Note: the PDK is modified. The flow below ran on ASAP7 with modified .lib files, in which the cells' delays, pin capacitances and power were randomly rescaled. The results are therefore not those of the original ASAP7. The other PDK files (.lef, .gds, wire RC) are unchanged.

===== src/rtl/wb_cmd_master.sv =====
// wb_cmd_master
//   Single-outstanding Wishbone classic master. Takes register read/write
//   requests over a valid/ready interface, runs one Wishbone cycle per
//   request and returns read data or a timeout error over a valid/ready
//   response interface.
//
// Ports:
//   clk, rst              clock, synchronous active-high reset
//   req_valid/req_ready   request handshake (req_ready high only in IDLE)
//   req_we/adr/dat/sel    request payload
//   rsp_valid/rsp_ready   response handshake (response held until taken)
//   rsp_rdata, rsp_err    read data (0 for writes/errors), timeout flag
//   wb_*_o, wb_dat_i,
//   wb_ack_i              Wishbone classic master port (outputs registered)
//   busy                  high whenever the FSM is not IDLE
//   txn_count             completed transactions (ok or error), wraps
module wb_cmd_master #(
  parameter int ADR_W          = 32,
  parameter int DAT_W          = 32,
  parameter int TIMEOUT_CYCLES = 255,
  parameter int CNT_W          = 16
) (
  input  logic               clk,
  input  logic               rst,
  input  logic               req_valid,
  output logic               req_ready,
  input  logic               req_we,
  input  logic [ADR_W-1:0]   req_adr,
  input  logic [DAT_W-1:0]   req_dat,
  input  logic [DAT_W/8-1:0] req_sel,
  output logic               rsp_valid,
  input  logic               rsp_ready,
  output logic [DAT_W-1:0]   rsp_rdata,
  output logic               rsp_err,
  output logic [ADR_W-1:0]   wb_adr_o,
  output logic [DAT_W-1:0]   wb_dat_o,
  output logic [DAT_W/8-1:0] wb_sel_o,
  output logic               wb_cyc_o,
  output logic               wb_stb_o,
  output logic               wb_we_o,
  input  logic [DAT_W-1:0]   wb_dat_i,
  input  logic               wb_ack_i,
  output logic               busy,
  output logic [CNT_W-1:0]   txn_count
);

  localparam int SEL_W = DAT_W / 8;
  // Timeout counter only needs to reach TIMEOUT_CYCLES-1.
  localparam int TO_W = (TIMEOUT_CYCLES < 2) ? 1 : $clog2(TIMEOUT_CYCLES);
  localparam logic [TO_W-1:0] TO_LAST = TO_W'(TIMEOUT_CYCLES - 1);

  typedef enum logic [1:0] {
    IDLE = 2'd0,
    BUS  = 2'd1,
    RESP = 2'd2
  } state_t;

  state_t             state_reg;
  logic [ADR_W-1:0]   adr_reg;
  logic [DAT_W-1:0]   dat_reg;
  logic [SEL_W-1:0]   sel_reg;
  logic               we_reg;
  logic               cyc_reg;
  logic [TO_W-1:0]    tmo_reg;
  logic               rsp_valid_reg;
  logic               rsp_err_reg;
  logic [DAT_W-1:0]   rsp_rdata_reg;
  logic [CNT_W-1:0]   txn_count_reg;

  always_ff @(posedge clk) begin
    if (rst) begin
      state_reg     <= IDLE;
      adr_reg       <= '0;
      dat_reg       <= '0;
      sel_reg       <= '0;
      we_reg        <= 1'b0;
      cyc_reg       <= 1'b0;
      tmo_reg       <= '0;
      rsp_valid_reg <= 1'b0;
      rsp_err_reg   <= 1'b0;
      rsp_rdata_reg <= '0;
      txn_count_reg <= '0;
    end else begin
      case (state_reg)
        IDLE: begin
          if (req_valid) begin
            adr_reg   <= req_adr;
            // Reads never put stale request data on the bus.
            dat_reg   <= req_we ? req_dat : '0;
            sel_reg   <= req_sel;
            we_reg    <= req_we;
            cyc_reg   <= 1'b1;
            tmo_reg   <= '0;
            state_reg <= BUS;
          end
        end
        BUS: begin
          // Ack is tested first so it wins over a same-cycle timeout.
          if (wb_ack_i) begin
            cyc_reg       <= 1'b0;
            rsp_valid_reg <= 1'b1;
            rsp_err_reg   <= 1'b0;
            rsp_rdata_reg <= we_reg ? '0 : wb_dat_i;
            txn_count_reg <= txn_count_reg + CNT_W'(1);
            state_reg     <= RESP;
          end else if ((TIMEOUT_CYCLES != 0) && (tmo_reg == TO_LAST)) begin
            cyc_reg       <= 1'b0;
            rsp_valid_reg <= 1'b1;
            rsp_err_reg   <= 1'b1;
            rsp_rdata_reg <= '0;
            txn_count_reg <= txn_count_reg + CNT_W'(1);
            state_reg     <= RESP;
          end else begin
            // With the timeout disabled this simply free-runs.
            tmo_reg <= tmo_reg + TO_W'(1);
          end
        end
        RESP: begin
          if (rsp_ready) begin
            rsp_valid_reg <= 1'b0;
            state_reg     <= IDLE;
          end
        end
        default: state_reg <= IDLE;
      endcase
    end
  end

  assign req_ready = (state_reg == IDLE);
  assign busy      = (state_reg != IDLE);

  // cyc and stb come from one register so they can never disagree.
  assign wb_cyc_o  = cyc_reg;
  assign wb_stb_o  = cyc_reg;
  assign wb_adr_o  = adr_reg;
  assign wb_dat_o  = dat_reg;
  assign wb_sel_o  = sel_reg;
  assign wb_we_o   = we_reg;

  assign rsp_valid = rsp_valid_reg;
  assign rsp_err   = rsp_err_reg;
  assign rsp_rdata = rsp_rdata_reg;
  assign txn_count = txn_count_reg;

endmodule


===== config.mk =====
export PLATFORM = asap7
export DESIGN_NAME = wb_cmd_master
export DESIGN_NICKNAME = d
export VERILOG_FILES = /design/src/rtl/wb_cmd_master.sv
export SDC_FILE = /design/constraint.sdc
export NUM_CORES = 1
export LEC_CHECK = 0
export BUFFER_PORTS_ARGS = -buffer_cell BUFx4_ASAP7_75t_R
export CAP_MARGIN = 20
export CELL_PAD_IN_SITES_DETAIL_PLACEMENT = 1
export CELL_PAD_IN_SITES_GLOBAL_PLACEMENT = 2
export CORE_UTILIZATION = 28
export CORNER = TC
export CTS_BUF_LIST = BUFx8_ASAP7_75t_R
export DETAILED_ROUTE_END_ITERATION = 16
export GPL_TIMING_DRIVEN = 0
export PLACE_DENSITY_LB_ADDON = 0.2
export SYNTH_ARGS = -nofsm -noshare
export SYNTH_HDL_FRONTEND = slang
export SYNTH_SLANG_ARGS = --single-unit
export TC_NLDM_LIB_FILES = /design/modified/asap7sc7p5t_AO_RVT_TT_nldm_211120.lib /design/modified/asap7sc7p5t_INVBUF_RVT_TT_nldm_220122.lib /design/modified/asap7sc7p5t_OA_RVT_TT_nldm_211120.lib /design/modified/asap7sc7p5t_SIMPLE_RVT_TT_nldm_211120.lib /design/modified/asap7sc7p5t_SEQ_RVT_TT_nldm_220123.lib

===== constraint.sdc =====
# times in ps, capacitances in fF
create_clock -name clk -period 405 [get_ports clk]
set_clock_uncertainty 20 [all_clocks]
set_input_delay 81 -clock clk [delete_from_list [all_inputs] [get_ports clk]]
set_output_delay 81 -clock clk [all_outputs]
set_load 10 [all_outputs]

===== asap7_excerpts/config.mk =====
# Some lines of asap7/config.mk
# A value set with ?= is a default, which the design's own settings replace.
export DONT_USE_CELLS          = *x1p*_ASAP7* *xp*_ASAP7*
export DONT_USE_CELLS          += SDF* ICG*
export PLACE_DENSITY ?= 0.60
export MIN_ROUTING_LAYER       ?= M2
export MIN_CLK_ROUTING_LAYER   ?= M4
export MAX_ROUTING_LAYER       ?= M7

===== asap7_excerpts/tech.lef =====
# Some lines of asap7/lef/asap7_tech_1x_201209.lef
LAYER M1
  TYPE ROUTING ;
  DIRECTION VERTICAL ;
  PITCH 0.036 ;
  WIDTH 0.018 ;
END M1
LAYER M2
  TYPE ROUTING ;
  DIRECTION HORIZONTAL ;
  WIDTH 0.018 ;
  PITCH 0.045 0.036 ;
END M2
LAYER M3
  TYPE ROUTING ;
  DIRECTION VERTICAL ;
  PITCH 0.036 ;
  WIDTH 0.018 ;
END M3
LAYER M4
  TYPE ROUTING ;
  DIRECTION HORIZONTAL ;
  PITCH 0.048 ;
  WIDTH 0.024 ;
END M4
LAYER M5
  TYPE ROUTING ;
  DIRECTION VERTICAL ;
  PITCH 0.048 ;
  WIDTH 0.024 ;
END M5
LAYER M6
  TYPE ROUTING ;
  DIRECTION HORIZONTAL ;
  PITCH 0.064 ;
  WIDTH 0.032 ;
END M6
LAYER M7
  TYPE ROUTING ;
  DIRECTION VERTICAL ;
  PITCH 0.064 ;
  WIDTH 0.032 ;
  TYPE ROUTING ;
  DIRECTION VERTICAL ;
END M7
# Some lines of asap7/lef/asap7sc7p5t_28_R_1x_220121a.lef
SITE asap7sc7p5t
  CLASS CORE ;
  SIZE 0.054 BY 0.270 ;
END asap7sc7p5t

===== asap7_excerpts/setRC.tcl =====
# Some lines of asap7/setRC.tcl
# Resistance in kohm and capacitance in fF, per um of wire. Final timing uses extracted values instead.
set_layer_rc -layer M2 -resistance 4.62311E-02 -capacitance 1.84542E-01
set_layer_rc -layer M3 -resistance 3.63251E-02 -capacitance 1.53955E-01
set_layer_rc -layer M4 -resistance 2.03083E-02 -capacitance 1.89434E-01
set_layer_rc -layer M5 -resistance 1.93005E-02 -capacitance 1.71593E-01
set_layer_rc -layer M6 -resistance 1.18619E-02 -capacitance 1.76146E-01
set_layer_rc -layer M7 -resistance 1.25311E-02 -capacitance 1.47030E-01
set_wire_rc -signal -resistance 3.23151E-02 -capacitance 1.73323E-01
set_wire_rc -clock -resistance 5.13971E-02 -capacitance 1.44549E-01

===== asap7_excerpts/modified/cells.lib =====
/* modified .lib (not the original values) */
/* Excerpt of the modified library that the flow read. It holds, for a selection of cell families,
   the type with the most total area after synthesis of run 1. It also covers part of the worst
   setup path after synthesis of run 1. Delay tables are given for some arcs of that path, cut to
   the rows and columns near its slews and loads. Further tables are examples, with their first few
   index points only. Units and nominal conditions, the same in each file, are given once. Other
   cells, attributes and tables are omitted. */
/* /design/modified/asap7sc7p5t_AO_RVT_TT_nldm_211120.lib (modified) */
library (asap7sc7p5t_AO_RVT_TT_nldm_211120) {
  delay_model : table_lookup;
  capacitive_load_unit (1,ff);
  leakage_power_unit : "1pW";
  time_unit : "1ps";
  voltage_unit : "1V";
  nom_voltage : 0.7;
  lu_table_template (delay_template_7x7_x1) {
    variable_1 : input_net_transition;
    variable_2 : total_output_net_capacitance;
  }
  cell (AO21x2_ASAP7_75t_R) {
    area : 0.10206;
    pin (Y) {
      direction : output;
      function : "(A1 * A2) + (B)";
      timing () {
        related_pin : "A2";
        timing_sense : positive_unate;
        timing_type : combinational;
        cell_fall (delay_template_7x7_x1) {
          index_1 ("20, 40");
          index_2 ("1.44, 2.88, 5.76");
          values ( \
            "42.2839, 47.5072, 56.1412", \
            "51.2662, 56.471, 65.0748" \
          );
        }
      }
    }
    pin (A1) {
      direction : input;
      capacitance : 0.617536;
      rise_capacitance : 0.617536;
      fall_capacitance : 0.60913;
    }
    pin (A2) {
      direction : input;
      capacitance : 0.634698;
      rise_capacitance : 0.634698;
      fall_capacitance : 0.634252;
    }
    pin (B) {
      direction : input;
      capacitance : 0.635415;
      rise_capacitance : 0.627379;
      fall_capacitance : 0.635415;
    }
  }
  cell (AO32x1_ASAP7_75t_R) {
    area : 0.11664;
    leakage_power () {
      value : 86.832;
    }
    pin (Y) {
      direction : output;
      function : "(A1 * A2 * A3) + (B1 * B2)";
    }
    pin (A1) {
      direction : input;
      capacitance : 0.557663;
      rise_capacitance : 0.553347;
      fall_capacitance : 0.557663;
    }
    pin (A2) {
      direction : input;
      capacitance : 0.462728;
      rise_capacitance : 0.462728;
      fall_capacitance : 0.458632;
    }
    pin (A3) {
      direction : input;
      capacitance : 0.516513;
      rise_capacitance : 0.516513;
      fall_capacitance : 0.511767;
    }
    pin (B1) {
      direction : input;
      capacitance : 0.491787;
      rise_capacitance : 0.491787;
      fall_capacitance : 0.491771;
    }
    pin (B2) {
      direction : input;
      capacitance : 0.445258;
      rise_capacitance : 0.445258;
      fall_capacitance : 0.438976;
    }
  }
}
/* /design/modified/asap7sc7p5t_INVBUF_RVT_TT_nldm_220122.lib (modified) */
library (asap7sc7p5t_INVBUF_RVT_TT_nldm_211120) {
  lu_table_template (delay_template_7x7_x1) {
    variable_1 : input_net_transition;
    variable_2 : total_output_net_capacitance;
  }
  power_lut_template (power_template_7x7_x1) {
    variable_1 : input_transition_time;
    variable_2 : total_output_net_capacitance;
  }
  cell (BUFx2_ASAP7_75t_R) {
    area : 0.0729;
    leakage_power () {
      value : 152.797;
    }
    pin (Y) {
      direction : output;
      function : "A";
    }
    pin (A) {
      direction : input;
      capacitance : 0.678534;
      rise_capacitance : 0.678534;
      fall_capacitance : 0.678472;
    }
  }
  cell (BUFx3_ASAP7_75t_R) {
    area : 0.08748;
    pin (Y) {
      direction : output;
      function : "A";
      timing () {
        related_pin : "A";
        timing_sense : positive_unate;
        timing_type : combinational;
        cell_fall (delay_template_7x7_x1) {
          index_1 ("10, 20, 40");
          index_2 ("5.76, 11.52");
          values ( \
            "28.7018, 36.5755", \
            "33.0079, 40.6818", \
            "40.6131, 48.5161" \
          );
        }
      }
    }
    pin (A) {
      direction : input;
      capacitance : 0.799579;
      rise_capacitance : 0.799579;
      fall_capacitance : 0.799549;
    }
  }
  cell (INVx1_ASAP7_75t_R) {
    area : 0.04374;
    leakage_power () {
      value : 49.1124;
    }
    pin (Y) {
      direction : output;
      function : "!A";
      timing () {
        related_pin : "A";
        timing_sense : negative_unate;
        timing_type : combinational;
        cell_rise (delay_template_7x7_x1) {
          index_1 ("5, 10, 20");
          index_2 ("0.72, 1.44, 2.88");
          values ( \
            "7.80508, 11.1206, 17.6003", \
            "9.83028, 13.126, 19.5636", \
            "13.1003, 17.2535, 23.916" \
          );
        }
      }
      internal_power () {
        related_pin : "A";
        rise_power (power_template_7x7_x1) {
          index_1 ("5, 10, 20");
          index_2 ("0.72, 1.44, 2.88");
          values ( \
            "0.0996923, 0.102301, 0.104063", \
            "0.0953143, 0.0977752, 0.0985287", \
            "0.0937793, 0.0953348, 0.0984271" \
          );
        }
      }
    }
    pin (A) {
      direction : input;
      capacitance : 0.619928;
      rise_capacitance : 0.619928;
      fall_capacitance : 0.619647;
    }
  }
}
/* /design/modified/asap7sc7p5t_OA_RVT_TT_nldm_211120.lib (modified) */
library (asap7sc7p5t_OA_RVT_TT_nldm_211120) {
  lu_table_template (delay_template_7x7_x1) {
    variable_1 : input_net_transition;
    variable_2 : total_output_net_capacitance;
  }
  power_lut_template (power_template_7x7_x1) {
    variable_1 : input_transition_time;
    variable_2 : total_output_net_capacitance;
  }
  cell (OA211x2_ASAP7_75t_R) {
    area : 0.11664;
    leakage_power () {
      value : 234.5;
    }
    pin (Y) {
      direction : output;
      function : "(A1 * B * C) + (A2 * B * C)";
      internal_power () {
        related_pin : "C";
        when : "(!A1 * A2 * B)";
        rise_power (power_template_7x7_x1) {
          index_1 ("5, 10, 20");
          index_2 ("1.44, 2.88");
          values ( \
            "0.164206, 0.1696", \
            "0.162486, 0.168001", \
            "0.161261, 0.166353" \
          );
        }
      }
    }
    pin (A1) {
      direction : input;
      capacitance : 0.571068;
      rise_capacitance : 0.565254;
      fall_capacitance : 0.571068;
    }
    pin (A2) {
      direction : input;
      capacitance : 0.604782;
      rise_capacitance : 0.604482;
      fall_capacitance : 0.604782;
    }
    pin (B) {
      direction : input;
      capacitance : 0.46076;
      rise_capacitance : 0.46076;
      fall_capacitance : 0.453432;
    }
    pin (C) {
      direction : input;
      capacitance : 0.473211;
      rise_capacitance : 0.473211;
      fall_capacitance : 0.463152;
    }
  }
  cell (OAI21x1_ASAP7_75t_R) {
    area : 0.11664;
    pin (Y) {
      direction : output;
      function : "(!A1 * !A2) + (!B)";
      timing () {
        related_pin : "A1";
        timing_sense : negative_unate;
        timing_type : combinational;
        cell_rise (delay_template_7x7_x1) {
          index_1 ("20, 40, 80");
          index_2 ("0.72, 1.44");
          values ( \
            "17.6943, 21.2671", \
            "23.0019, 27.7176", \
            "30.2569, 36.4569" \
          );
        }
      }
    }
    pin (A1) {
      direction : input;
      capacitance : 1.30151;
      rise_capacitance : 1.30151;
      fall_capacitance : 1.28355;
    }
    pin (A2) {
      direction : input;
      capacitance : 1.11442;
      rise_capacitance : 1.11442;
      fall_capacitance : 1.11433;
    }
    pin (B) {
      direction : input;
      capacitance : 1.46331;
      rise_capacitance : 1.4608;
      fall_capacitance : 1.46331;
    }
  }
}
/* /design/modified/asap7sc7p5t_SIMPLE_RVT_TT_nldm_211120.lib (modified) */
library (asap7sc7p5t_SIMPLE_RVT_TT_nldm_211120) {
  lu_table_template (delay_template_7x7_x1) {
    variable_1 : input_net_transition;
    variable_2 : total_output_net_capacitance;
  }
  cell (AND3x2_ASAP7_75t_R) {
    area : 0.10206;
    pin (Y) {
      direction : output;
      function : "(A * B * C)";
      timing () {
        related_pin : "C";
        timing_sense : positive_unate;
        timing_type : combinational;
        cell_rise (delay_template_7x7_x1) {
          index_1 ("20, 40, 80");
          index_2 ("1.44, 2.88");
          values ( \
            "54.0248, 61.329", \
            "59.526, 66.9135", \
            "68.2177, 75.7814" \
          );
        }
      }
    }
    pin (A) {
      direction : input;
      capacitance : 0.560935;
      rise_capacitance : 0.559708;
      fall_capacitance : 0.560935;
    }
    pin (B) {
      direction : input;
      capacitance : 0.523265;
      rise_capacitance : 0.523265;
      fall_capacitance : 0.512401;
    }
    pin (C) {
      direction : input;
      capacitance : 0.554908;
      rise_capacitance : 0.554908;
      fall_capacitance : 0.543273;
    }
  }
  cell (AND4x1_ASAP7_75t_R) {
    area : 0.10206;
    leakage_power () {
      value : 117.924;
    }
    pin (Y) {
      direction : output;
      function : "(A * B * C * D)";
    }
    pin (A) {
      direction : input;
      capacitance : 0.564889;
      rise_capacitance : 0.56379;
      fall_capacitance : 0.564889;
    }
    pin (B) {
      direction : input;
      capacitance : 0.524895;
      rise_capacitance : 0.524895;
      fall_capacitance : 0.514111;
    }
    pin (C) {
      direction : input;
      capacitance : 0.521839;
      rise_capacitance : 0.521839;
      fall_capacitance : 0.509285;
    }
    pin (D) {
      direction : input;
      capacitance : 0.53939;
      rise_capacitance : 0.53939;
      fall_capacitance : 0.527062;
    }
  }
  cell (NAND2x1_ASAP7_75t_R) {
    area : 0.08748;
    leakage_power () {
      value : 85.7614;
    }
    pin (Y) {
      direction : output;
      function : "(!A) + (!B)";
      timing () {
        related_pin : "A";
        timing_sense : negative_unate;
        timing_type : combinational;
        cell_rise (delay_template_7x7_x1) {
          index_1 ("5, 10, 20");
          index_2 ("0.72, 1.44, 2.88");
          values ( \
            "18.7826, 24.1478, 34.6123", \
            "21.8874, 27.4287, 37.8583", \
            "28.5088, 33.9456, 44.5045" \
          );
        }
      }
    }
    pin (A) {
      direction : input;
      capacitance : 1.0793;
      rise_capacitance : 1.0793;
      fall_capacitance : 1.03983;
    }
    pin (B) {
      direction : input;
      capacitance : 1.07946;
      rise_capacitance : 1.07784;
      fall_capacitance : 1.07946;
    }
  }
  cell (NOR2x1_ASAP7_75t_R) {
    area : 0.08748;
    leakage_power () {
      value : 70.574;
    }
    pin (Y) {
      direction : output;
      function : "(!A * !B)";
      timing () {
        related_pin : "A";
        timing_sense : negative_unate;
        timing_type : combinational;
        cell_rise (delay_template_7x7_x1) {
          index_1 ("5, 10, 20");
          index_2 ("0.72, 1.44, 2.88");
          values ( \
            "11.7751, 15.3347, 22.3472", \
            "13.6828, 17.2705, 24.3194", \
            "16.7116, 20.7038, 27.7905" \
          );
        }
      }
    }
    pin (A) {
      direction : input;
      capacitance : 0.941278;
      rise_capacitance : 0.905918;
      fall_capacitance : 0.941278;
    }
    pin (B) {
      direction : input;
      capacitance : 0.956149;
      rise_capacitance : 0.956149;
      fall_capacitance : 0.953827;
    }
  }
  cell (OR2x2_ASAP7_75t_R) {
    area : 0.08748;
    leakage_power () {
      value : 118.647;
    }
    pin (Y) {
      direction : output;
      function : "(A) + (B)";
    }
    pin (A) {
      direction : input;
      capacitance : 0.60806;
      rise_capacitance : 0.59455;
      fall_capacitance : 0.60806;
    }
    pin (B) {
      direction : input;
      capacitance : 0.624917;
      rise_capacitance : 0.624917;
      fall_capacitance : 0.623471;
    }
  }
  cell (OR5x1_ASAP7_75t_R) {
    area : 0.11664;
    pin (Y) {
      direction : output;
      function : "(A) + (B) + (C) + (D) + (E)";
      timing () {
        related_pin : "A";
        timing_sense : positive_unate;
        timing_type : combinational;
        cell_fall (delay_template_7x7_x1) {
          index_1 ("20, 40, 80");
          index_2 ("0.72, 1.44");
          values ( \
            "44.8228, 49.9566", \
            "50.9229, 55.8646", \
            "61.1078, 66.3538" \
          );
        }
      }
    }
    pin (A) {
      direction : input;
      capacitance : 0.619993;
      rise_capacitance : 0.619993;
      fall_capacitance : 0.618356;
    }
    pin (B) {
      direction : input;
      capacitance : 0.5636;
      rise_capacitance : 0.549787;
      fall_capacitance : 0.5636;
    }
    pin (C) {
      direction : input;
      capacitance : 0.561607;
      rise_capacitance : 0.547398;
      fall_capacitance : 0.561607;
    }
    pin (D) {
      direction : input;
      capacitance : 0.562363;
      rise_capacitance : 0.548449;
      fall_capacitance : 0.562363;
    }
    pin (E) {
      direction : input;
      capacitance : 0.607133;
      rise_capacitance : 0.592211;
      fall_capacitance : 0.607133;
    }
  }
  cell (XNOR2x2_ASAP7_75t_R) {
    area : 0.16038;
    leakage_power () {
      value : 167.941;
    }
    pin (Y) {
      direction : output;
      function : "(A * B) + (!A * !B)";
      timing () {
        related_pin : "A";
        timing_sense : positive_unate;
        timing_type : combinational;
        when : "B";
        cell_rise (delay_template_7x7_x1) {
          index_1 ("5, 10, 20");
          index_2 ("1.44, 2.88");
          values ( \
            "35.0802, 41.0005", \
            "36.9299, 42.8494", \
            "40.5313, 46.4312" \
          );
        }
      }
    }
    pin (A) {
      direction : input;
      capacitance : 0.885116;
      rise_capacitance : 0.881238;
      fall_capacitance : 0.885116;
    }
    pin (B) {
      direction : input;
      capacitance : 0.855717;
      rise_capacitance : 0.855717;
      fall_capacitance : 0.760551;
    }
  }
}
/* /design/modified/asap7sc7p5t_SEQ_RVT_TT_nldm_220123.lib (modified) */
library (asap7sc7p5t_SEQ_RVT_TT_nldm_220123) {
  lu_table_template (delay_template_7x7) {
    variable_1 : input_net_transition;
    variable_2 : total_output_net_capacitance;
  }
  power_lut_template (passive_power_template_7x1) {
    variable_1 : input_transition_time;
  }
  cell (DFFHQNx1_ASAP7_75t_R) {
    area : 0.2916;
    leakage_power () {
      value : 289.469;
    }
    pin (QN) {
      direction : output;
      function : "IQN";
      timing () {
        related_pin : "CLK";
        timing_sense : non_unate;
        timing_type : rising_edge;
        cell_fall (delay_template_7x7) {
          index_1 ("5, 10");
          index_2 ("2.88, 5.76");
          values ( \
            "63.6605, 77.0809", \
            "65.5377, 78.9586" \
          );
        }
      }
    }
    pin (CLK) {
      direction : input;
      capacitance : 0.417768;
      rise_capacitance : 0.417531;
      fall_capacitance : 0.417768;
      internal_power () {
        when : "(!D * !QN)";
        fall_power (passive_power_template_7x1) {
          index_1 ("5, 10");
          values ( \
            "0.803372, 0.798567" \
          );
        }
      }
    }
    pin (D) {
      direction : input;
      capacitance : 0.491763;
      rise_capacitance : 0.491763;
      fall_capacitance : 0.489021;
    }
    ff (IQN,IQNN) {
      clocked_on : "CLK";
      next_state : "!D";
    }
  }
}

Results with the modified .lib:
# Word-level counts from Yosys, hierarchy flattened
# Cells that the tools add are included.
[word_totals]
register_bits = 130
latchBits = 0
ramBits = 0
romBits = 0
in_bits = 106
out_inout_bits = 123
word_cells = 56
memories = 0
[classes]
n_addsub = 2
multipliers = 0
n_div = 0
magnitude_cmp = 0
eq_ne = 8
n_shift = 0
mux = 24
n_bitwise = 0
n_reduce_logical = 11
[ops]
columns = ["op", "count"]
rows = [
  ["$mux W32", 4],
  ["$mux W16", 2],
  ["$mux W8", 3],
  ["$add A16 B1 Y16 const B", 1],
  ["$pmux W8 S2", 1],
  ["$reduce_and A3 Y1", 3],
  ["$add A8 B1 Y8 const B", 1],
  ["$eq A8 B8 Y1 const B", 1],
  ["$mux W2", 4],
  ["$ne A2 B2 Y1 const B", 4],
  ["$reduce_bool A2 Y1", 4],
  ["$mux W1", 7],
  ["$pmux W2 S3", 1],
  ["$pmux W1 S2", 2],
  ["$reduce_and A2 Y1", 2],
  ["$reduce_and A4 Y1", 1],
  ["$ne A3 B3 Y1 const B", 1],
  ["$eq A2 B1 Y1 const B", 1],
  ["$eq A2 B2 Y1 const B", 1],
  ["$logic_not A2 Y1", 1],
]

# Longest topological paths before layout
# Gate-level depths: netlist of run 1.
[logic_depth]
depth_word = 4
ltp_mapped = 6
mapped_depth_nobuf = 5

# Worst setup path before layout of run 1
# No wires, ideal clock.
[synth_timing]
path_type = "reg-to-reg"
from = "reg tmo_reg[2]"
to = "reg txn_count_reg[6], in the netlist txn_count[6]"
setup_time_ps = 23.1
arrival_ps = 355.8
t_required_ps = 361.9
setup_slack_ps = 6.1
path_stages_with_launch = 7
n_path_buf = 1
period_less_slack_ps = 398.9
cell_sequence = "DFFHQNx1 -> OR5x1 -> OR4x1 -> AO21x2 -> BUFx3 -> OAI21x1 -> AND3x2"
[synth_between]
elab_chain_cells = 3
[synth_lines]
columns = ["item", "line_no", "rtl"]
rows = [
  ["start, declared", "64", "logic [TO_W-1:0] tmo_reg;"],
  ["start signal, assigned", "115", "tmo_reg <= tmo_reg + TO_W'(1);"],
  ["$eq A8 B8 Y1", "106", "end else if ((TIMEOUT_CYCLES != 0) && (tmo_reg == TO_LAST)) begin"],
  ["$reduce_bool A2 Y1 (no source line)", "--", ""],
  ["$reduce_and A2 Y1 (no source line)", "--", ""],
  ["end signal, assigned", "104", "txn_count_reg <= txn_count_reg + CNT_W'(1);"],
  ["end signal, assigned", "111", "txn_count_reg <= txn_count_reg + CNT_W'(1);"],
  ["end, declared", "68", "logic [CNT_W-1:0] txn_count_reg;"],
]
# Every way passes these cells.
# A chain may end at the register's enable or synchronous reset.

# Worst setup path in the final report of run 1
[layout_timing]
from = "reg tmo_reg[2]"
to = "reg rsp_rdata_reg[7], in the netlist rsp_rdata[7]"
[layout_between]
elab_chain_cells = 3
[layout_lines]
columns = ["item", "line_no", "rtl"]
rows = [
  ["$eq A8 B8 Y1", "106", ""],
  ["$reduce_bool A2 Y1 (no source line)", "--", ""],
  ["$reduce_and A2 Y1 (no source line)", "--", ""],
  ["end signal, assigned", "103", "rsp_rdata_reg <= we_reg ? '0 : wb_dat_i;"],
  ["end, declared", "67", "logic [DAT_W-1:0] rsp_rdata_reg;"],
]
# Every way passes these cells.

# Use of the excerpt's cells after synthesis of run 1
[synth_cells_by_type]
columns = ["cell_type", "count", "area_um2"]
rows = [
  ["DFFHQNx1", 130, 37.908],
  ["INVx1", 133, 5.817],
  ["OA211x2", 41, 4.782],
  ["AO32x1", 32, 3.732],
  ["OR2x2", 41, 3.587],
  ["AND4x1", 32, 3.266],
  ["BUFx2", 37, 2.697],
  ["OAI21x1", 10, 1.166],
  ["NOR2x1", 7, 0.612],
  ["XNOR2x2", 3, 0.481],
  ["NAND2x1", 5, 0.437],
  ["BUFx3", 4, 0.350],
  ["OR5x1", 3, 0.350],
  ["AND3x2", 1, 0.102],
  ["AO21x2", 1, 0.102],
  ["types not in the excerpt (16)", 132, 12.976],
  ["all cells", 612, 78.368],
]

# Slew, load and delay along the worst setup path after synthesis of run 1
# No wires, ideal clock.
[synth_path_start]
path_type = "reg-to-reg"
launch_clk_at_ps = 0.0
[synth_arcs]
columns = ["cell_type", "arc", "edges", "input_slew_ps", "fanout", "load_cap_fF", "arc_delay_ps"]
rows = [
  ["DFFHQNx1", "CLK->QN", "rise->fall", 0.0, 6, 5.67, 74.8],
  ["OR5x1", "A->Y", "fall->fall", 56.8, 2, 1.29, 59.2],
  ["OR4x1", "D->Y", "fall->fall", 23.7, 3, 2.59, 55.9],
  ["AO21x2", "A2->Y", "fall->fall", 30.4, 5, 4.61, 57.3],
  ["BUFx3", "A->Y", "fall->fall", 33.3, 10, 7.58, 40.5],
  ["OAI21x1", "A1->Y", "fall->rise", 25.8, 1, 0.55, 18.3],
  ["AND3x2", "C->Y", "rise->rise", 21.7, 1, 0.49, 49.7],
]
[synth_capture]
arrival_ps = 355.8
t_required_ps = 361.9
setup_slack_ps = 6.1

Results with the modified .lib:
==> impl_metrics.json, run 1 <==
{
  "worst_ep_required_time_ps": 458,
  "place_congestion": 0.547,
  "clock.fmax_mhz": 2490,
  "max-vdd-ir-drop_v": 0.00358,
  "endpoint_kind": "flop",
  "routed-via-count": 6433,
  "final.setup.worst_slack_ps": 2.83,
  "reg2reg_launch_point": "tmo_reg[2]",
  "worstPathCellList": "OR5x1 > OR4x1 > AO21x2 > BUFx3 > AO21x1 > AND2x2",
  "hold_path_class": "input port to flop",
  "power_switching_uw": 317,
  "route.detailed.wl_per_inst_um": 2.25,
  "detail_route.first_pass.iterations": 4,
  "tritoncts": "done",
  "cells_after_synthesis": 612,
  "number_of_antenna_repair_diodes": 0,
  "chipHeight_um": 18.7,
  "crit_path_start_kind": "flop",
  "yosysTopAreaCell": "DFFHQNx1_ASAP7_75t_R",
  "io_buffers": 228,
  "run_status": "finished, final reports clean",
  "root_buffer_selected_by_cts": "BUFx8_ASAP7_75t_R",
  "pwr-share-clk": 0.269,
  "layout_commonest_cell": "BUFx4_ASAP7_75t_R",
  "first_drt_iteration_drcs": 103,
  "insertion_delay_ps": 80,
  "holdBufCountCts": 0,
  "totalNegativeSetupSlack_ps": 0,
  "cellLeakagePower_nw": 130,
  "rr_worst_depth": 6,
  "combPwrFrac": 0.224,
  "syn_to_final_growth_pct": 41.6,
  "critical-path-max-stage-delay_ps": 71,
  "final_hold_vio_count": 0,
  "tritoncts_num_sinks": 130,
  "fin_total_pwr_mw": 1.14,
  "floorplan.initialDensity": 0.285,
  "sequentialPowerShare": 0.507,
  "setup_repair_after_global_routing_missed_its_margin": "yes",
  "ys_types": 31,
  "r2r_setup_slack_ps": 3,
  "synth.avg_cell_area_um2": 0.128,
  "remaining_drc_errors": 0,
  "routed_via_density": 6.38,
  "timing.hold.worst_endpoint": "wb_dat_o[5]",
  "postSynthNetCount": 718,
  "synth.top_cell.area_share": 0.484,
  "timing.final.max_slew_violations": 0,
  "postRouteAntennaNets": 0,
  "period_share": 0.993,
  "grt_remaining_overflow": 0,
  "cts.reportedPaths.clkPinSlew_ps": 21,
  "preCtsSetupSlack_ps": -22.3,
  "cts_htree_levels": 4,
  "post-route-util": 0.404,
  "die_w_um": 18.7,
  "critical_path.top_delay_family": "simple AND/OR/NAND/NOR gates",
  "relSlewSlack": 0.696,
  "clock_tree.buffer_depth": 2,
  "yosysWarningCount": 1,
  "critical_path_cell_count": 6,
  "core_area_um2": 275,
  "worst_path_max_delay_cell": "DFFHQNx2_ASAP7_75t_R",
  "crit_type": "flop to flop",
  "cp-startpoint": "tmo_reg[2]",
  "dieArea_um2": 351,
  "setup_violations": 0,
  "grt_pass1_wl_um": 3370,
  "layout_common_cells": "228 x BUFx4_ASAP7_75t_R, 134 x INVx1_ASAP7_75t_R, 128 x DFFHQNx1_ASAP7_75t_R, 41 x OR2x2_ASAP7_75t_R, 41 x OA211x2_ASAP7_75t_R",
  "areal_power_density_over_the_cells_nw_per_um2": 10300,
  "p_int_uw": 826,
  "min_delay_path_depth": 2,
  "grt_start_max_net_pins": 17,
  "max_slew.worst_pin.slew_ps": 97.1,
  "portion_of_the_post_synthesis_area_used_by_sequential_elements": 0.484,
  "timing.max_cap.violations": 0,
  "placementRows": 61,
  "ys_ff_latch": 130,
  "num_io_pins": 229,
  "critical_path_arrival_ps": 455,
  "final_layout_size_suffix_gt1_frac": 0.511,
  "post-route-min-period_ps": 402,
  "tritoncts.num_buffers": 17,
  "final_net_count": 980,
  "track_usage": 0.0774,
  "r2r-end": "rsp_rdata[7]",
  "drt-total-wl_um": 2270,
  "critical_path_peak_fanout": 10,
  "switching_share": 0.278,
  "critical_path.n_buffers_inverters": 1,
  "dp_hpwl_um": 1770,
  "synth.cell_area_um2": 78.4,
  "number_of_global_route_vias_before_repair": 6586,
  "synth_top_cells_by_area": "DFFHQNx1_ASAP7_75t_R 48%, INVx1_ASAP7_75t_R 7.4%, OA211x2_ASAP7_75t_R 6.1%",
  "worstHoldStart": "req_dat[5]",
  "hold-worst-slack_ps": 19.4
}
## metrics by stage
step           area, um2  cells
5_1_grt              111   1009
3_3_place_gp         105    962
3_5_place_dp         105    962
6_report             111   1009
4_1_cts              110   1002
2_1_floorplan       78.4    612
## cell type report
class,count,area [um2]
Multi-Input combinational cell,307,31.5
Buffer,42,3.25
Clock inverter,15,1.25
Fill cell,1729,164
Sequential cell,130,37.9
Timing Repair Buffer,243,24.6
Inverter,133,5.82
Clock buffer,17,2.97
Tap cell,122,3.56
## timing repair
action,4_1_cts,5_1_grt
resized for setup,3,3
setup buffers,8,7
setup endpoints to repair,42,64
pin swaps,1,3
## worst max-delay path by stage
stage | endpoint | slack (ps)
global route | rsp_rdata[25] | -5
finish | rsp_rdata[7] | 3
floorplan | txn_count[6] | 6
CTS | txn_count[6] | 0.4
detailed placement | txn_count[6] | -22
global placement | txn_count[6] | -19
## worst reg2reg max path, delay by kind of cell (launching register included)
kind / cells / stage delay [ps]
buffers and inverters: 1 / 46
flip-flops: 1 / 71
AND/OR/NAND/NOR: 3 / 150
AO/OA/AOI/OAI: 2 / 108
## cell usage after synthesis
master                instances
AND2x2_ASAP7_75t_R           37
AND2x4_ASAP7_75t_R            1
AND3x1_ASAP7_75t_R           11
AND3x2_ASAP7_75t_R            1
AND4x1_ASAP7_75t_R           32
AND5x2_ASAP7_75t_R            1
AO211x2_ASAP7_75t_R           1
AO21x1_ASAP7_75t_R           39
AO21x2_ASAP7_75t_R            1
AO221x1_ASAP7_75t_R           1
AO32x1_ASAP7_75t_R           32
AOI211x1_ASAP7_75t_R          4
AOI21x1_ASAP7_75t_R           5
AOI221x1_ASAP7_75t_R          1
BUFx2_ASAP7_75t_R            37
BUFx3_ASAP7_75t_R             4
BUFx6f_ASAP7_75t_R            1
DFFHQNx1_ASAP7_75t_R        130
INVx1_ASAP7_75t_R           133
NAND2x1_ASAP7_75t_R           5
NAND2x2_ASAP7_75t_R           1
NOR2x1_ASAP7_75t_R            7
NOR3x1_ASAP7_75t_R            1
OA211x2_ASAP7_75t_R          41
OA21x2_ASAP7_75t_R            6
OAI21x1_ASAP7_75t_R          10
OR2x2_ASAP7_75t_R            41
OR3x1_ASAP7_75t_R            17
OR4x1_ASAP7_75t_R             5
OR5x1_ASAP7_75t_R             3
XNOR2x2_ASAP7_75t_R           3
## power by group through the flow
stage | sequential, mW | combinational, mW | clock (mW)
floorplan | 0.600 | 0.176 | 0
global placement | 0.601 | 0.252 | 0
detailed placement | 0.601 | 0.254 | 0
CTS | 0.580 | 0.257 | 0.314
global route | 0.580 | 0.265 | 0.326
finish | 0.580 | 0.256 | 0.308
## layer usage
| metal | track usage | up-vias | wire (um) |
|---|---|---|---|
| M1 | - | 2567 | - |
| M2 | 0.156 | 3364 | 864 |
| M3 | 0.155 | 328 | 1050 |
| M4 | 0.0239 | 172 | 136 |
| M5 | 0.0446 | 2 | 214 |
| M6 | 0 | 0 | 0 |
| M7 | 0 | - | 0 |
## cells by family after synthesis
family / after synthesis / synth area share
AO/OA/AOI/OAI: 141 / 0.200
XOR/XNOR: 3 / 0.00614
AND/OR/NAND/NOR: 163 / 0.195
buffers and inverters: 175 / 0.115
flip-flops: 130 / 0.484
(Power assumes the default switching activity.)
==> run 2, diff against run 1 <==
==> constraint.sdc (replaced) <==
# times in ps, capacitances in fF
create_clock -name clk -period 405 [get_ports clk]
set_clock_uncertainty 20 [all_clocks]
set_input_delay 60.75 -clock clk [delete_from_list [all_inputs] [get_ports clk]]
set_output_delay 60.75 -clock clk [all_outputs]
set_load 10 [all_outputs]
Results with the modified .lib:
==> impl_metrics.json, run 2 (synthesized netlist as in run 1, its figures left out) <==
{
  "stdcell_area_um2": 113,
  "rr_worst_depth": 6,
  "track_usage": 0.0788,
  "dieArea_um2": 351,
  "areal_power_density_over_the_cells_nw_per_um2": 10100,
  "worst_ep_required_time_ps": 458,
  "clock.fmax_mhz": 2500,
  "placementRows": 61,
  "power_switching_uw": 319,
  "p_int_uw": 830,
  "io_buffers": 228,
  "layout_commonest_cell": "BUFx4_ASAP7_75t_R",
  "reg2reg_launch_point": "tmo_reg[2]",
  "wl_m3_um": 1090,
  "routed-via-count": 6587,
  "setup_repair_after_global_routing_missed_its_margin": "yes",
  "core_area_um2": 275,
  "tritoncts_num_sinks": 130,
  "detail_route.wirelength.m2_um": 867,
  "dp_hpwl_um": 1770,
  "place_congestion": 0.547,
  "insertion_delay_ps": 80,
  "r2r-end": "rsp_rdata[7]",
  "final_net_count": 1012,
  "floorplan.initialDensity": 0.285,
  "critical_path_peak_fanout": 10,
  "tritoncts": "done",
  "period_share": 0.989,
  "final_layout_size_suffix_gt1_frac": 0.528,
  "endpoint_kind": "flop",
  "syn_to_final_growth_pct": 44.6,
  "critical_path_arrival_ps": 453,
  "grt_start_max_net_pins": 17,
  "cts_htree_levels": 4,
  "crit_type": "flop to flop",
  "fill_cells": 1754,
  "clock_tree.buffer_depth": 2,
  "routed_via_density": 6.33,
  "run_status": "finished, final reports clean",
  "layout_common_cells": "228 x BUFx4_ASAP7_75t_R, 134 x INVx1_ASAP7_75t_R, 128 x DFFHQNx1_ASAP7_75t_R, 69 x BUFx2_ASAP7_75t_R",
  "num_io_pins": 229,
  "sequentialPowerShare": 0.505,
  "switching_share": 0.278,
  "number_of_global_route_vias_before_repair": 6738,
  "root_buffer_selected_by_cts": "BUFx8_ASAP7_75t_R",
  "grt_remaining_overflow": 0,
  "max_slew.worst_pin.slew_ps": 97.2,
  "cellLeakagePower_nw": 132,
  "final_hold_vio_count": 0,
  "detail_route.first_pass.iterations": 4,
  "timing.hold.worst_endpoint": "wb_adr_o[13]",
  "combPwrFrac": 0.228,
  "remaining_drc_errors": 0,
  "layout.cells.non_filler": 1041,
  "route.detailed.wl_per_inst_um": 2.21,
  "min_delay_path_depth": 2,
  "max-vdd-ir-drop_v": 0.00357,
  "die_w_um": 18.7,
  "multi_input_comb_area_um2": 31.5,
  "placedInstanceArea_um2": 105,
  "cts.reportedPaths.clkPinSlew_ps": 21,
  "pwr-share-clk": 0.267,
  "timing.final.max_slew_violations": 0,
  "tritoncts.num_buffers": 17,
  "relSlewSlack": 0.696,
  "drt-total-wl_um": 2300,
  "worstHoldStart": "req_adr[13]",
  "setup_violations": 0,
  "placed_cells": 962,
  "first_drt_iteration_drcs": 106,
  "crit_path_start_kind": "flop",
  "hold_path_class": "input port to flop",
  "number_of_antenna_repair_diodes": 0,
  "regArea_um2": 37.9,
  "wl_m4_um": 136,
  "grt_pass1_wl_um": 3440,
  "postRouteAntennaNets": 0,
  "r2r_setup_slack_ps": 4,
  "timing.max_cap.violations": 0,
  "post-route-min-period_ps": 401,
  "chipHeight_um": 18.7
}
run 2: final cells by class:
type	instances	share of cell area
Clock buffer	17	0.0263
Sequential cell	130	0.335
Tap cell	122	0.0314
Inverter	133	0.0514
Clock inverter	15	0.0111
Timing Repair Buffer	275	0.238
Multi-Input combinational cell	307	0.278
Buffer	42	0.0287
run 2: per-stage QoR:
step	hold slack, ps	TNS (ps)	setup slack, ps	total power [mW]	utilization
floorplan	46.9	0	6.10	0.775	-
global placement	50.2	-164	-18.6	0.852	0.383
detailed placement	50.8	-292	-22.3	0.854	0.383
CTS	0.0511	0	0.404	1.16	0.409
global route	1.71	-61.3	-5.05	1.18	0.412
finish	6.21	0	4.30	1.15	0.412
run 2: metal layers:
layer  global-route usage  up-vias
M4                 0.0237      169
M3                  0.160      342
M6                      0        0
M2                  0.158     3443
M5                 0.0445        2
M1                      -     2631
M7                      0        -
run 2: power by group through the flow:
stage          logic (mW)  clock network (mW)  registers, mW
5_1_grt             0.271               0.325          0.580
2_1_floorplan       0.176                   0          0.600
4_1_cts             0.262               0.314          0.580
3_5_place_dp        0.254                   0          0.601
3_3_place_gp        0.252                   0          0.601
6_report            0.262               0.307          0.580
run 2: how the worst max path moves through the flow:
| stage | start | to | slack, ps |
|---|---|---|---|
| 3_5_place_dp | tmo_reg[2] | txn_count[6] | -22 |
| 2_1_floorplan | tmo_reg[2] | txn_count[6] | 6 |
| 5_1_grt | tmo_reg[2] | rsp_rdata[25] | -5 |
| 4_1_cts | tmo_reg[2] | txn_count[6] | 0.4 |
| 3_3_place_gp | tmo_reg[2] | txn_count[6] | -19 |
| 6_report | tmo_reg[2] | rsp_rdata[7] | 4 |
run 2: worst max-delay path, cell delays in order, from the launching register on:
cell                  delay, ps
DFFHQNx2_ASAP7_75t_R         71
OR5x1_ASAP7_75t_R            54
OR4x1_ASAP7_75t_R            59
AO21x2_ASAP7_75t_R           65
BUFx3_ASAP7_75t_R            45
AO21x1_ASAP7_75t_R           39
AND2x2_ASAP7_75t_R           36
run 2: what timing repair did:
item | 4_1_cts | 5_1_grt
resized for setup | 3 | 3
pin swaps | 1 | 3
hold buffers | 29 | 3
setup buffers | 8 | 7
endpoints found under the setup margin | 42 | 64
hold endpoints to repair | 29 | 3
==> run 3, diff against run 2 <==
--- a/config.mk
+++ b/config.mk
@@ -9,7 +9,7 @@
 export CAP_MARGIN = 20
 export CELL_PAD_IN_SITES_DETAIL_PLACEMENT = 1
 export CELL_PAD_IN_SITES_GLOBAL_PLACEMENT = 2
-export CORE_UTILIZATION = 28
+export CORE_UTILIZATION = 34
 export CORNER = TC
 export CTS_BUF_LIST = BUFx8_ASAP7_75t_R
 export DETAILED_ROUTE_END_ITERATION = 16
==> constraint.sdc (replaced) <==
# times in ps, capacitances in fF
create_clock -name clk -period 480 [get_ports clk]
set_clock_uncertainty 20 [all_clocks]
set_input_delay 72 -clock clk [delete_from_list [all_inputs] [get_ports clk]]
set_output_delay 72 -clock clk [all_outputs]
set_load 10 [all_outputs]
Results with the modified .lib:
==> impl_metrics.json, run 3 (synthesized netlist as in run 1, its figures left out) <==
{
  "tritoncts_num_sinks": 130,
  "insertion_delay_ps": 80,
  "io_buffers": 228,
  "layout_commonest_cell": "BUFx4_ASAP7_75t_R",
  "crit_path_start_kind": "flop",
  "setup_repair_after_global_routing_missed_its_margin": "no",
  "core_area_um2": 225,
  "chipHeight_um": 17.2,
  "grt_start_max_net_pins": 17,
  "max_slew.worst_pin.slew_ps": 97.2,
  "dieArea_um2": 295,
  "track_usage": 0.0882,
  "final_hold_vio_count": 0,
  "hold-worst-slack_ps": 12.3,
  "detail_route.wirelength.m2_um": 823,
  "routed-via-count": 6356,
  "layout_common_cells": "228 x BUFx4_ASAP7_75t_R, 134 x INVx1_ASAP7_75t_R, 130 x DFFHQNx1_ASAP7_75t_R, 41 x OR2x2_ASAP7_75t_R, 41 x OA211x2_ASAP7_75t_R",
  "grt_remaining_overflow": 0,
  "first_drt_iteration_drcs": 113,
  "sequentialPowerShare": 0.511,
  "hold_path_class": "input port to flop",
  "floorplan.initialDensity": 0.349,
  "remaining_drc_errors": 0,
  "routed_via_density": 6.47,
  "final_net_count": 965,
  "wl_m3_um": 1000,
  "timing.max_cap.violations": 0,
  "critical_path_peak_fanout": 10,
  "worst_ep_required_time_ps": 523,
  "period_share": 0.887,
  "place_congestion": 0.535,
  "p_int_uw": 695,
  "cellLeakagePower_nw": 126,
  "final_layout_size_suffix_gt1_frac": 0.499,
  "placementRows": 55,
  "route.detailed.wl_per_inst_um": 2.18,
  "setup_violations": 0,
  "num_io_pins": 229,
  "number_of_antenna_repair_diodes": 0,
  "postRouteAntennaNets": 0,
  "power_switching_uw": 263,
  "combPwrFrac": 0.222,
  "holdBufCountCts": 0,
  "syn_to_final_growth_pct": 39.2,
  "tritoncts.num_buffers": 17,
  "detail_route.first_pass.iterations": 3,
  "relSlewSlack": 0.696,
  "root_buffer_selected_by_cts": "BUFx8_ASAP7_75t_R",
  "crit_type": "flop to flop",
  "clock.fmax_mhz": 2350,
  "highest_layer": "M5",
  "areal_power_density_over_the_cells_nw_per_um2": 8780,
  "post_cts.resized_instances": 0,
  "rr_worst_depth": 6,
  "post-route-util": 0.486,
  "cts_htree_levels": 4,
  "wl_m4_um": 138,
  "grt_pass1_wl_um": 3320,
  "endpoint_kind": "flop",
  "timing.final.max_slew_violations": 0,
  "min_delay_path_depth": 2,
  "dp_hpwl_um": 1710,
  "die_w_um": 17.2,
  "pwr-share-clk": 0.267,
  "drt-total-wl_um": 2140,
  "fill_cells": 1499,
  "tritoncts": "done",
  "totalNegativeSetupSlack_ps": 0,
  "critical_path_arrival_ps": 469,
  "switching_share": 0.275,
  "clock_tree.buffer_depth": 2,
  "post-route-min-period_ps": 426,
  "r2r_setup_slack_ps": 54,
  "max-vdd-ir-drop_v": 0.00258,
  "run_status": "finished, final reports clean",
  "cts_setup_buffers": 0,
  "cts.reportedPaths.clkPinSlew_ps": 19,
  "number_of_global_route_vias_before_repair": 6510
}
## run 3: cell types whose count changed in the layout (fill, tap and decap cells not counted)
cell	change
BUFx2_ASAP7_75t_R	-32
BUFx3_ASAP7_75t_R	-13
INVx3_ASAP7_75t_R	-3
BUFx6f_ASAP7_75t_R	-2
DFFHQNx1_ASAP7_75t_R	+2
DFFHQNx2_ASAP7_75t_R	-2
INVx2_ASAP7_75t_R	+2
AND2x2_ASAP7_75t_R	+1
AND2x4_ASAP7_75t_R	-1
AND3x1_ASAP7_75t_R	+1
AND3x2_ASAP7_75t_R	-1
INVx5_ASAP7_75t_R	+1
## run 3: critical path, stage by stage, from the launching register on
cell,delay (ps)
DFFHQNx1_ASAP7_75t_R,84
OR5x1_ASAP7_75t_R,63
OR4x1_ASAP7_75t_R,59
AO21x2_ASAP7_75t_R,64
BUFx3_ASAP7_75t_R,46
OAI21x1_ASAP7_75t_R,21
AND3x2_ASAP7_75t_R,50
## run 3: cell type report
| class | instances | area, um2 | share of cell area |
|---|---|---|---|
| sequential | 130 | 37.9 | 0.348 |
| multi-input combinational | 307 | 31.4 | 0.288 |
| timing repair buffer | 228 | 23.3 | 0.213 |
| inverter | 133 | 5.82 | 0.0533 |
| tap | 110 | 3.21 | 0.0294 |
| buffer | 42 | 3.19 | 0.0293 |
| clock buffer | 17 | 2.97 | 0.0273 |
| clock inverter | 15 | 1.25 | 0.0115 |
## run 3: metrics by stage
step           total power [mW]  instance area, um2  setup slack [ps]  cells
2_1_floorplan             0.654                78.4              81.1    612
3_3_place_gp              0.718                 105              56.2    950
3_5_place_dp              0.721                 105              54.2    950
4_1_cts                   0.965                 109              54.1    982
5_1_grt                   0.981                 109              43.0    982
6_report                  0.958                 109              54.3    982
## run 3: routing by layer
metal,track usage,up-vias
M2,0.181,3300
M6,0,0
M1,-,2537
M5,0.0463,0
M7,0,-
M3,0.173,348
M4,0.0317,171
## run 3: path summary, 6_finish.rpt
check	end	from
worst max-delay path	txn_count[6]	tmo_reg[2]
worst min register to register	txn_count[3]	txn_count[3]
worst max register to register	txn_count[6]	tmo_reg[2]
worst min-delay path	wb_dat_o[18]	req_dat[18]
## run 3: power groups by stage
stage          combinational (mW)  sequential (mW)  clock (mW)
3_5_place_dp                0.214            0.507           0
4_1_cts                     0.214            0.490       0.260
5_1_grt                     0.220            0.490       0.271
3_3_place_gp                0.212            0.507           0
2_1_floorplan               0.148            0.506           0
6_report                    0.213            0.490       0.256
